--- src/rtl/fp_pkg.sv ---
// Shared state type, width defaults and exponent helpers for the fp_addsub adder.
package fp_pkg;

  localparam int FP_EW = 5;
  localparam int FP_MW = 10;
  localparam int FP_GW = 3;

  typedef enum logic [2:0] {IDLE, ALIGN, ADD, NORM, ROUND} fp_state_e;

  function automatic int fp_bias(input int ew);
    return (1 << (ew - 1)) - 1;
  endfunction

  function automatic int fp_exp_ones(input int ew);
    return (1 << ew) - 1;
  endfunction

endpackage

--- src/rtl/fp_round.sv ---
// Combinational rounding stage for fp_addsub.
// Round-to-nearest-even when FP_ADDSUB_RNE_EN is defined, truncation otherwise.
module fp_round #(
  parameter int MW = 10
) (
  input  logic [MW:0] mant,
  input  logic        guard,
  input  logic        round,
  input  logic        sticky,
  input  logic        sign,
  output logic [MW:0] mant_rnd,
  output logic        carry
);

  logic inc;
  logic unused_ok;

`ifdef FP_ADDSUB_RNE_EN
  // Round up above half, or at exactly half when the kept LSB is odd.
  assign inc = guard & (round | sticky | mant[0]);
`else
  assign inc = 1'b0;
`endif

  assign {carry, mant_rnd} = {1'b0, mant} + {{(MW + 1){1'b0}}, inc};

  // Sign is irrelevant to both supported modes; bits are folded here on purpose.
  assign unused_ok = ^{sign, guard, round, sticky};

endmodule

--- src/rtl/fp_addsub.sv ---
// Multi-cycle floating-point add/subtract: one-bit-per-cycle align and normalise.
// Rounding mode selected by macro FP_ADDSUB_RNE_EN (RNE when defined, truncation otherwise).
module fp_addsub
  import fp_pkg::*;
#(
  parameter int EW = FP_EW,
  parameter int MW = FP_MW,
  parameter int GW = FP_GW
) (
  input  logic           clk,
  input  logic           reset,
  input  logic           st,
  input  logic           op,
  input  logic [EW+MW:0] a,
  input  logic [EW+MW:0] b,
  output logic           busy,
  output logic           done,
  output logic           ovf,
  output logic           unf,
  output logic [EW+MW:0] result
);

  localparam int             F         = MW + 1 + GW;
  localparam logic [EW-1:0]  MAX_SH    = EW'(MW + GW + 1);
  localparam logic [EW-1:0]  D_ONE     = EW'(1);
  localparam logic [EW:0]    E_ONE     = (EW + 1)'(1);
  localparam logic [EW:0]    EXP_LIMIT = (EW + 1)'(fp_exp_ones(EW));
  localparam logic [EW-1:0]  EXP_ONES  = '1;

  fp_state_e state, state_nx;

  logic                go, sx, sy, sinf, inf_r, sz, zero_r, unf_r;
  logic [EW:0]         ex;
  logic [EW-1:0]       d;
  logic [F-1:0]        mx, my, mm;

  // Operand decode; subnormals flush to zero, x always holds the larger exponent.
  logic [EW-1:0] ea, eb;
  logic          sb_eff, swap, ia, ib;
  logic [F-1:0]  ma_x, mb_x;

  assign ea     = a[EW+MW-1:MW];
  assign eb     = b[EW+MW-1:MW];
  assign sb_eff = b[EW+MW] ^ op;
  assign swap   = (eb > ea);
  assign ia     = (ea == EXP_ONES);
  assign ib     = (eb == EXP_ONES);
  assign ma_x   = (ea == '0) ? '0 : {1'b1, a[MW-1:0], {GW{1'b0}}};
  assign mb_x   = (eb == '0) ? '0 : {1'b1, b[MW-1:0], {GW{1'b0}}};

  // Signed sum of magnitudes; the sign of the sum is the sign of the larger operand.
  logic signed [F+1:0] opx, opy, sum_s, mag_full;
  logic [F:0]          sum_mag;
  logic                unused_msb;

  assign opx        = $signed({2'b00, mx});
  assign opy        = $signed({2'b00, my});
  assign sum_s      = (sx ? -opx : opx) + (sy ? -opy : opy);
  assign mag_full   = sum_s[F+1] ? -sum_s : sum_s;
  assign sum_mag    = mag_full[F:0];
  assign unused_msb = mag_full[F+1];

  logic [MW:0] mant_rnd;
  logic        rcarry;
  logic [EW:0] e_fin;

  fp_round #(.MW(MW)) u_round (
    .mant    (mm[F-1:GW]),
    .guard   (mm[GW-1]),
    .round   (mm[GW-2]),
    .sticky  (|mm[GW-3:0]),
    .sign    (sz),
    .mant_rnd(mant_rnd),
    .carry   (rcarry)
  );

  assign e_fin = ex + {{EW{1'b0}}, rcarry};

  always_ff @(posedge clk or negedge reset) begin
    if (!reset) state <= IDLE;
    else        state <= state_nx;
  end

  always_comb begin
    // NOTE: every output of this block gets a default first, so no path can infer a latch.
    state_nx = state;
    busy     = 1'b1;
    case (state)
      IDLE:    begin
                 busy = 1'b0;
                 if (go) state_nx = ALIGN;
               end
      ALIGN:   if (d == '0 || d > MAX_SH) state_nx = ADD;
      ADD:     state_nx = NORM;
      NORM:    if (zero_r || mm[F-1] || ex == E_ONE) state_nx = ROUND;
      ROUND:   state_nx = IDLE;
      default: state_nx = IDLE;
    endcase
  end

  always_ff @(posedge clk or negedge reset) begin
    if (!reset) begin
      go <= 1'b0;  sx <= 1'b0;  sy <= 1'b0;  sinf <= 1'b0;  inf_r <= 1'b0;
      sz <= 1'b0;  zero_r <= 1'b0;  unf_r <= 1'b0;
      ex <= '0;  d <= '0;  mx <= '0;  my <= '0;  mm <= '0;
      done <= 1'b0;  ovf <= 1'b0;  unf <= 1'b0;  result <= '0;
    end else begin
      // NOTE: non-blocking throughout, so every register samples pre-edge values.
      done <= 1'b0;
      case (state)
        IDLE: begin
          // The accepting edge captures operands; the following edge launches ALIGN.
          if (go) begin
            go <= 1'b0;
          end else if (st) begin
            go     <= 1'b1;
            ovf    <= 1'b0;
            unf    <= 1'b0;
            zero_r <= 1'b0;
            unf_r  <= 1'b0;
            inf_r  <= ia | ib;
            sinf   <= ia ? a[EW+MW] : sb_eff;
            d      <= swap ? eb - ea : ea - eb;
            if (swap) begin
              sx <= sb_eff;    ex <= {1'b0, eb};  mx <= mb_x;
              sy <= a[EW+MW];  my <= ma_x;
            end else begin
              sx <= a[EW+MW];  ex <= {1'b0, ea};  mx <= ma_x;
              sy <= sb_eff;    my <= mb_x;
            end
          end
        end
        ALIGN: begin
          // Bit 0 of my is the sticky position and accumulates everything shifted past it.
          if (d > MAX_SH) begin
            my <= {{(F - 1){1'b0}}, |my};
            d  <= '0;
          end else if (d != '0) begin
            my <= {1'b0, my[F-1:2], my[1] | my[0]};
            d  <= d - D_ONE;
          end
        end
        ADD: begin
          sz     <= sum_s[F+1];
          zero_r <= (sum_mag == '0);
          if (sum_mag[F]) begin
            mm <= {sum_mag[F:2], sum_mag[1] | sum_mag[0]};
            ex <= ex + E_ONE;
          end else begin
            mm <= sum_mag[F-1:0];
          end
        end
        NORM: begin
          if (!zero_r && !mm[F-1]) begin
            if (ex == E_ONE) unf_r <= 1'b1;
            else begin
              mm <= {mm[F-2:0], 1'b0};
              ex <= ex - E_ONE;
            end
          end
        end
        ROUND: begin
          done <= 1'b1;
          if (inf_r) begin
            result <= {sinf, EXP_ONES, {MW{1'b0}}};
            ovf    <= 1'b1;
          end else if (zero_r) begin
            result <= '0;
          end else if (unf_r) begin
            result <= {sz, {(EW + MW){1'b0}}};
            unf    <= 1'b1;
          end else if (e_fin >= EXP_LIMIT) begin
            result <= {sz, EXP_ONES, {MW{1'b0}}};
            ovf    <= 1'b1;
          end else begin
            result <= {sz, e_fin[EW-1:0], mant_rnd[MW-1:0]};
          end
        end
        default: ;
      endcase
    end
  end

endmodule

--- config.mk ---
export PLATFORM = ihp-sg13g2
export DESIGN_NAME = fp_addsub
export DESIGN_NICKNAME = d
export VERILOG_FILES = /design/src/rtl/fp_pkg.sv /design/src/rtl/fp_round.sv /design/src/rtl/fp_addsub.sv
export SDC_FILE = /design/constraint.sdc
export NUM_CORES = 1
export LEC_CHECK = 0
export CORE_MARGIN = 20
export CORE_UTILIZATION = 59
export DETAILED_ROUTE_END_ITERATION = 7
export DONT_BUFFER_PORTS = 1
export MAX_ROUTING_LAYER = Metal4
export PLACE_DENSITY = 0.79
export SYNTH_ARGS = -nofsm -noshare
export SYNTH_HDL_FRONTEND = slang
export SYNTH_SLANG_ARGS = --single-unit
--- constraint.sdc ---
create_clock -name clk -period 2.53 [get_ports clk]
set_input_delay 0.1265 -clock clk [delete_from_list [all_inputs] [get_ports clk]]
set_output_delay 0.1265 -clock clk [all_outputs]
set_load 0.005 [all_outputs]
==> results of run 1 <==
[worst max path at each step]
stage,from,endpoint,slack (ps),cells past startpoint
final,mx[3],mm[4],-200,20
after CTS,mx[3],mm[4],-70,20
after detailed placement,mx[4],mm[3],-160,18
after global routing,mx[3],mm[3],-400,19
after floorplan,my[3],mm[6],20,19
after global placement,my[3],mm[5],-100,19
[flip-flops by register name, summed over array words and instances (netlist names), 3 cells and up]
register,count
d,5
state,3
result,16
my,14
mx,11
mm,14
ex,6
[synth_stat cells, types with 4 or more instances]
cell,n
nand3_1,30
mux2_1,30
a221oi_1,23
or2_1,13
buf_4,9
dfrbpq_1,80
nand2b_1,42
or3_1,8
and4_1,4
or4_1,9
buf_2,15
nand4_1,10
nor3_1,33
nor2_1,87
buf_1,63
nand2_1,87
and2_1,19
and3_1,9
a21o_1,26
inv_1,51
a22oi_1,42
nor2b_1,25
o21ai_1,109
a21oi_1,73
nand3b_1,4
nor4_1,14
xnor2_1,46
xor2_1,17
[timing repair]
item	4_1_cts	5_1_grt
endpoints found under the setup margin	21	22
hold buffers	3	0
resized for setup	34	37
endpoints found under the hold margin	29	0
setup buffers	46	22
pin swaps	42	50
[stage by stage]
step / setup WS (ps) / util / area (µm²) / cells
after floorplan: 19.4 / - / 12800 / 986
after global placement: -98.8 / 0.643 / 13500 / 1097
after detailed placement: -164 / 0.643 / 13500 / 1097
after CTS: -68.2 / 0.704 / 14800 / 1160
after global routing: -404 / 0.718 / 15100 / 1179
final: -203 / 0.718 / 15100 / 1179
[cell families after synthesis]
group	count (synthesis)	share of synthesized area
XOR/XNOR	63	0.0717
multiplexers	30	0.0427
flip-flops	80	0.307
AND/OR/NAND/NOR	398	0.276
AO/OA/AOI/OAI	274	0.218
buffers and inverters	141	0.0841
[worst register-to-register path, delay by kind of cell, from the launching register on]
kind                   cells  stage delay, ps
multiplexers               1             160
flip-flops                 1             210
AND/OR/NAND/NOR            6             750
AO/OA/AOI/OAI              7             830
buffers and inverters      6             650
[area by class of cell]
cell class,instances,share of cell area
clock buffer,17,0.0496
timing repair buffer,266,0.144
sequential,80,0.260
inverter,51,0.0185
multi-input combinational,765,0.528
[metal layers]
layer   global-route usage  routed length, µm  vias to the layer above
Metal1                   -                  -                     3880
Metal2               0.280              14500                     3495
Metal3               0.171              12400                      341
Metal4             0.00156               1720                        0
Metal5                   -                  0                        -
[placed cells by master (no fill, tap or decap), types with 2 or more instances in the layout]
cell           instances
a221oi_1              23
nor3_2                 3
buf_2                 35
nor4_1                 7
nand2b_1              42
a21o_1                26
buf_16                16
nor2b_2                2
nor4_2                 9
nand2_1               82
nor2_2                12
inv_1                 50
buf_4                  6
mux2_1                29
buf_1                215
nand2_2                5
o21ai_1              109
and3_1                 9
and4_1                 4
dfrbpq_1              75
xor2_1                17
or4_1                  9
or2_1                 13
nor2_1                76
nor3_1                30
nand4_1               10
nand3_1               30
nor2b_1               23
a21oi_2                8
dlygate4sd3_1          3
nand3b_1               4
and2_1                19
a22oi_1               42
or3_1                  8
a21oi_1               66
buf_8                  8
dfrbpq_2               5
xnor2_1               46
==> metrics.txt, run 1 <==
status finished with violations; failing checks hold timing, fanout limit, setup timing; Reg2Reg Setup Slack -200 ps; Final min period roughly 2700 ps; arrival time worst endpoint 2890 ps; crit path buf inv count 6; core area 21000 µm²; Setup crit end kind register; DP HPWL 20900 µm; H-tree depth 4; area leader, netlist dfrbpq_1; Setup Skew 7.90 ps; # fillers about 990; clock-pin slew on the worst setup and hold paths 30 ps; max-slew violation count 0; Clock Sink Count 80; post-route ant nets 0; pin count of the biggest net entering global routing 51; RR Startpoint mx[3]; I/O pin cnt 56; ratio of cells with drive above 1 in the final layout 0.0950; initial antenna violation count 0; Yosys reg bits 80; Row Count 38; worst skew pair latency 290 ps; CP max stage cell dfrbpq_2; Fmax 366 MHz; worst slew pin tran 399 ps; area of the multi-input gates 7970 µm²; synth unique cells 33; max incr delay on CP 210 ps; die area 35000 µm²; Vias/cell 6.54; CTS tree built; register area 3930 µm²; DRC 0; post-synthesis net count 1022; CP max FO 6; CP cell instances buf_8, or3_1, a221oi_1, buf_2, and2_1, o21ai_1, a221oi_1, nand3_1, a21o_1, o21ai_1, buf_2, buf_2, a21o_1, buf_1, nand2_1, and2_1, nor2_2, buf_2, mux2_1, a22oi_1; # Taps 0; post-synth top area share 0.307; GR Util All Layers 0.152; most common flop cell mapped by yosys dfrbpq_1; Max Buffers Root-to-Sink 2; yosys warns 1; Worst setup SP type register; DR iter-0 viols 541; post-route worst setup slack -203 ps; relative slew slack 0.841; wire per inst 24.3 µm; worst hold slack -48.3 ps; Mapped Area 12800 µm²; RR Endpoint mm[4]; Max Cap Violations 0; period utilization 1.08; setup TNS -2740 ps; Worst Path Required 2690 ps; # setup viols final 21; Final GP Congestion 0.679; Post-Route WL 28600 µm; Mapped Avg Cell Area 12.9 µm²; pins over their fanout limit 1; die width ~190 µm; Initial Util 0.607; 1st-pass router iterations 5; RSZ-0062 raised after global routing true; CP Class reg -> reg; sequential area share after synthesis 0.307; global-route wire length before repair roughly 45000 µm; Die Y 187 µm; Port Buffers 0; synth top area cells dfrbpq_1 (31%), o21ai_1 (7.8%), xnor2_1 (5.2%); hold crit path type in -> async; Crit path max-delay family compound AO/OA/AOI/OAI gates; global route total overflow 0; cell mode on critical path buf_2; Gate Count Post-Synth 986; CTS Buf Count 17; worst reg2reg path depth 20; Final nets 1217; final hold violations 47; root buffer cell buf_8; vias 7716; vias in the first global route roughly 7300; # diodes 0; Area growth syn-to-layout 18.4%
Power of run 1 is left out: the tool's default activity adds up to more than one toggle a clock period on the data nets, which glitch-free logic cannot reach.
==> run 2, diff against run 1 <==
SETUP_SLACK_MARGIN = 0.15   (was default)
==> metrics.txt, run 2 (synthesized netlist as in run 1, its figures left out) <==
CTS Buf Count 17; Crit path max-delay family compound AO/OA/AOI/OAI gates; CP cell instances or4_1, buf_2, o21ai_1, buf_2, xnor2_1, o21ai_1, mux2_1, nor2_2, a21o_1, o21ai_1, buf_2, a221oi_1, buf_4, buf_4, o21ai_1, a21oi_1, xnor2_1, mux2_1, a221oi_1; arrival time worst endpoint 2940 ps; post-route worst setup slack -254 ps; Max Buffers Root-to-Sink 2; die width 187 µm; Die Y 187 µm; CP Class reg -> reg; root buffer cell buf_8; relative slew slack 0.752; DRC 0; Final Cell Area between 15000 and 20000 µm²; clock-pin slew on the worst setup and hold paths 30 ps; I/O pin cnt 56; CP max FO 5; crit path buf inv count 5; Fmax approximately 360 MHz; DR iter-0 viols 632; initial antenna violation count 0; Initial Util 0.607; Largest register FFs 16; dpl cell area 13700 µm²; RR Startpoint my[3]; worst slew pin tran between 600 and 700 ps; RSZ-0062 raised after global routing true; DP HPWL 21700 µm; Final GP Congestion 0.671; Worst setup SP type register; vias 7891; hold crit path type in -> reg; pins over their fanout limit 3; Vias/cell 6.59; H-tree depth 4; CTS tree built; period utilization 1.10; failing checks fanout limit, setup timing; die area ~35000 µm²; Reg with most FFs result; commonest non-fill, non-tap cell in the layout buf_1; Clock Sink Count 80; Row Count 38; ratio of cells with drive above 1 in the final layout 0.0902; status finished with violations; worst skew pair latency 300 ps; Worst Path Required between 2000 and 3000 ps; Post-Route WL ~30000 µm; CP max stage cell a221oi_1; vias in the first global route roughly 7500; core area 21000 µm²; final core occ 0.727; global route total overflow 0; worst hold slack roughly 25 ps; post-route ant nets 0; max-slew violation count 0; Area growth syn-to-layout 19.8%; Final min period 2780 ps; # Taps 0; Worst Setup SP my[3]; GR Util All Layers 0.155; max incr delay on CP 250 ps; final hold violations 0; Final nets 1235; # setup viols final 21; Setup crit end kind register; global-route wire length before repair 46200 µm; Hold Path Origin b[14]; Port Buffers 0; pin count of the biggest net entering global routing 53; biggest regs result (16), mm (14), my (14); Setup Skew between 10 and 15 ps; Max Cap Violations 0; # diodes 0; 1st-pass router iterations 5; wire per inst 25.1 µm; cell mode on critical path o21ai_1; most frequent cells in the layout buf_1 (219), o21ai_1 (109), nand2_1 (84)
[run 2: layout make-up]
cell class	instances	area [µm²]
sequential	80	3930
fill	981	5750
timing repair buffer	284	2400
inverter	51	278
clock buffer	17	749
multi-input combinational	765	7930
[run 2: stage by stage]
step	setup slack (ps)	TNS, ps	cells
2_1_floorplan	37.4	0	986
3_3_place_gp	-141	-1550	1121
3_5_place_dp	-284	-3300	1121
4_1_cts	-125	-1230	1165
5_1_grt	-454	-8460	1197
6_report	-254	-4120	1197
[run 2: worst register-to-register path, stage delays in order, from the launching register on]
cell	delay, ps
dfrbpq_2	190
or4_1	220
buf_2	100
o21ai_1	140
buf_2	120
xnor2_1	120
o21ai_1	90
mux2_1	160
nor2_2	70
a21o_1	130
o21ai_1	80
buf_2	110
a221oi_1	250
buf_4	190
buf_4	100
o21ai_1	60
a21oi_1	90
xnor2_1	140
mux2_1	150
a221oi_1	130
[run 2: final timing paths]
kind / end / cells after the start / slack [ps]
setup / recovery: mm[5] / 19 / -250
hold / removal: d[4] / 2 / 30
setup reg to reg: mm[5] / 19 / -250
hold reg to reg: mm[13] / 2 / 290
max in group asynchronous: d[2] / 1 / 1630
min in group asynchronous: go / 1 / 340
[run 2: per-layer routing]
layer	vias up	global-route usage	wire [µm]
Metal1	3904	-	-
Metal2	3618	0.279	15000
Metal3	369	0.176	13300
Metal4	0	0.00286	1780
Metal5	-	-	0
[run 2: timing repair]
action                                  CTS  global route
pin swaps                                36            39
endpoints found under the hold margin    18             6
hold buffers                              4             6
setup buffers                            23            22
resized for setup                        31            27
endpoints found under the setup margin   21            22
Power of run 2 is left out for the same reason.
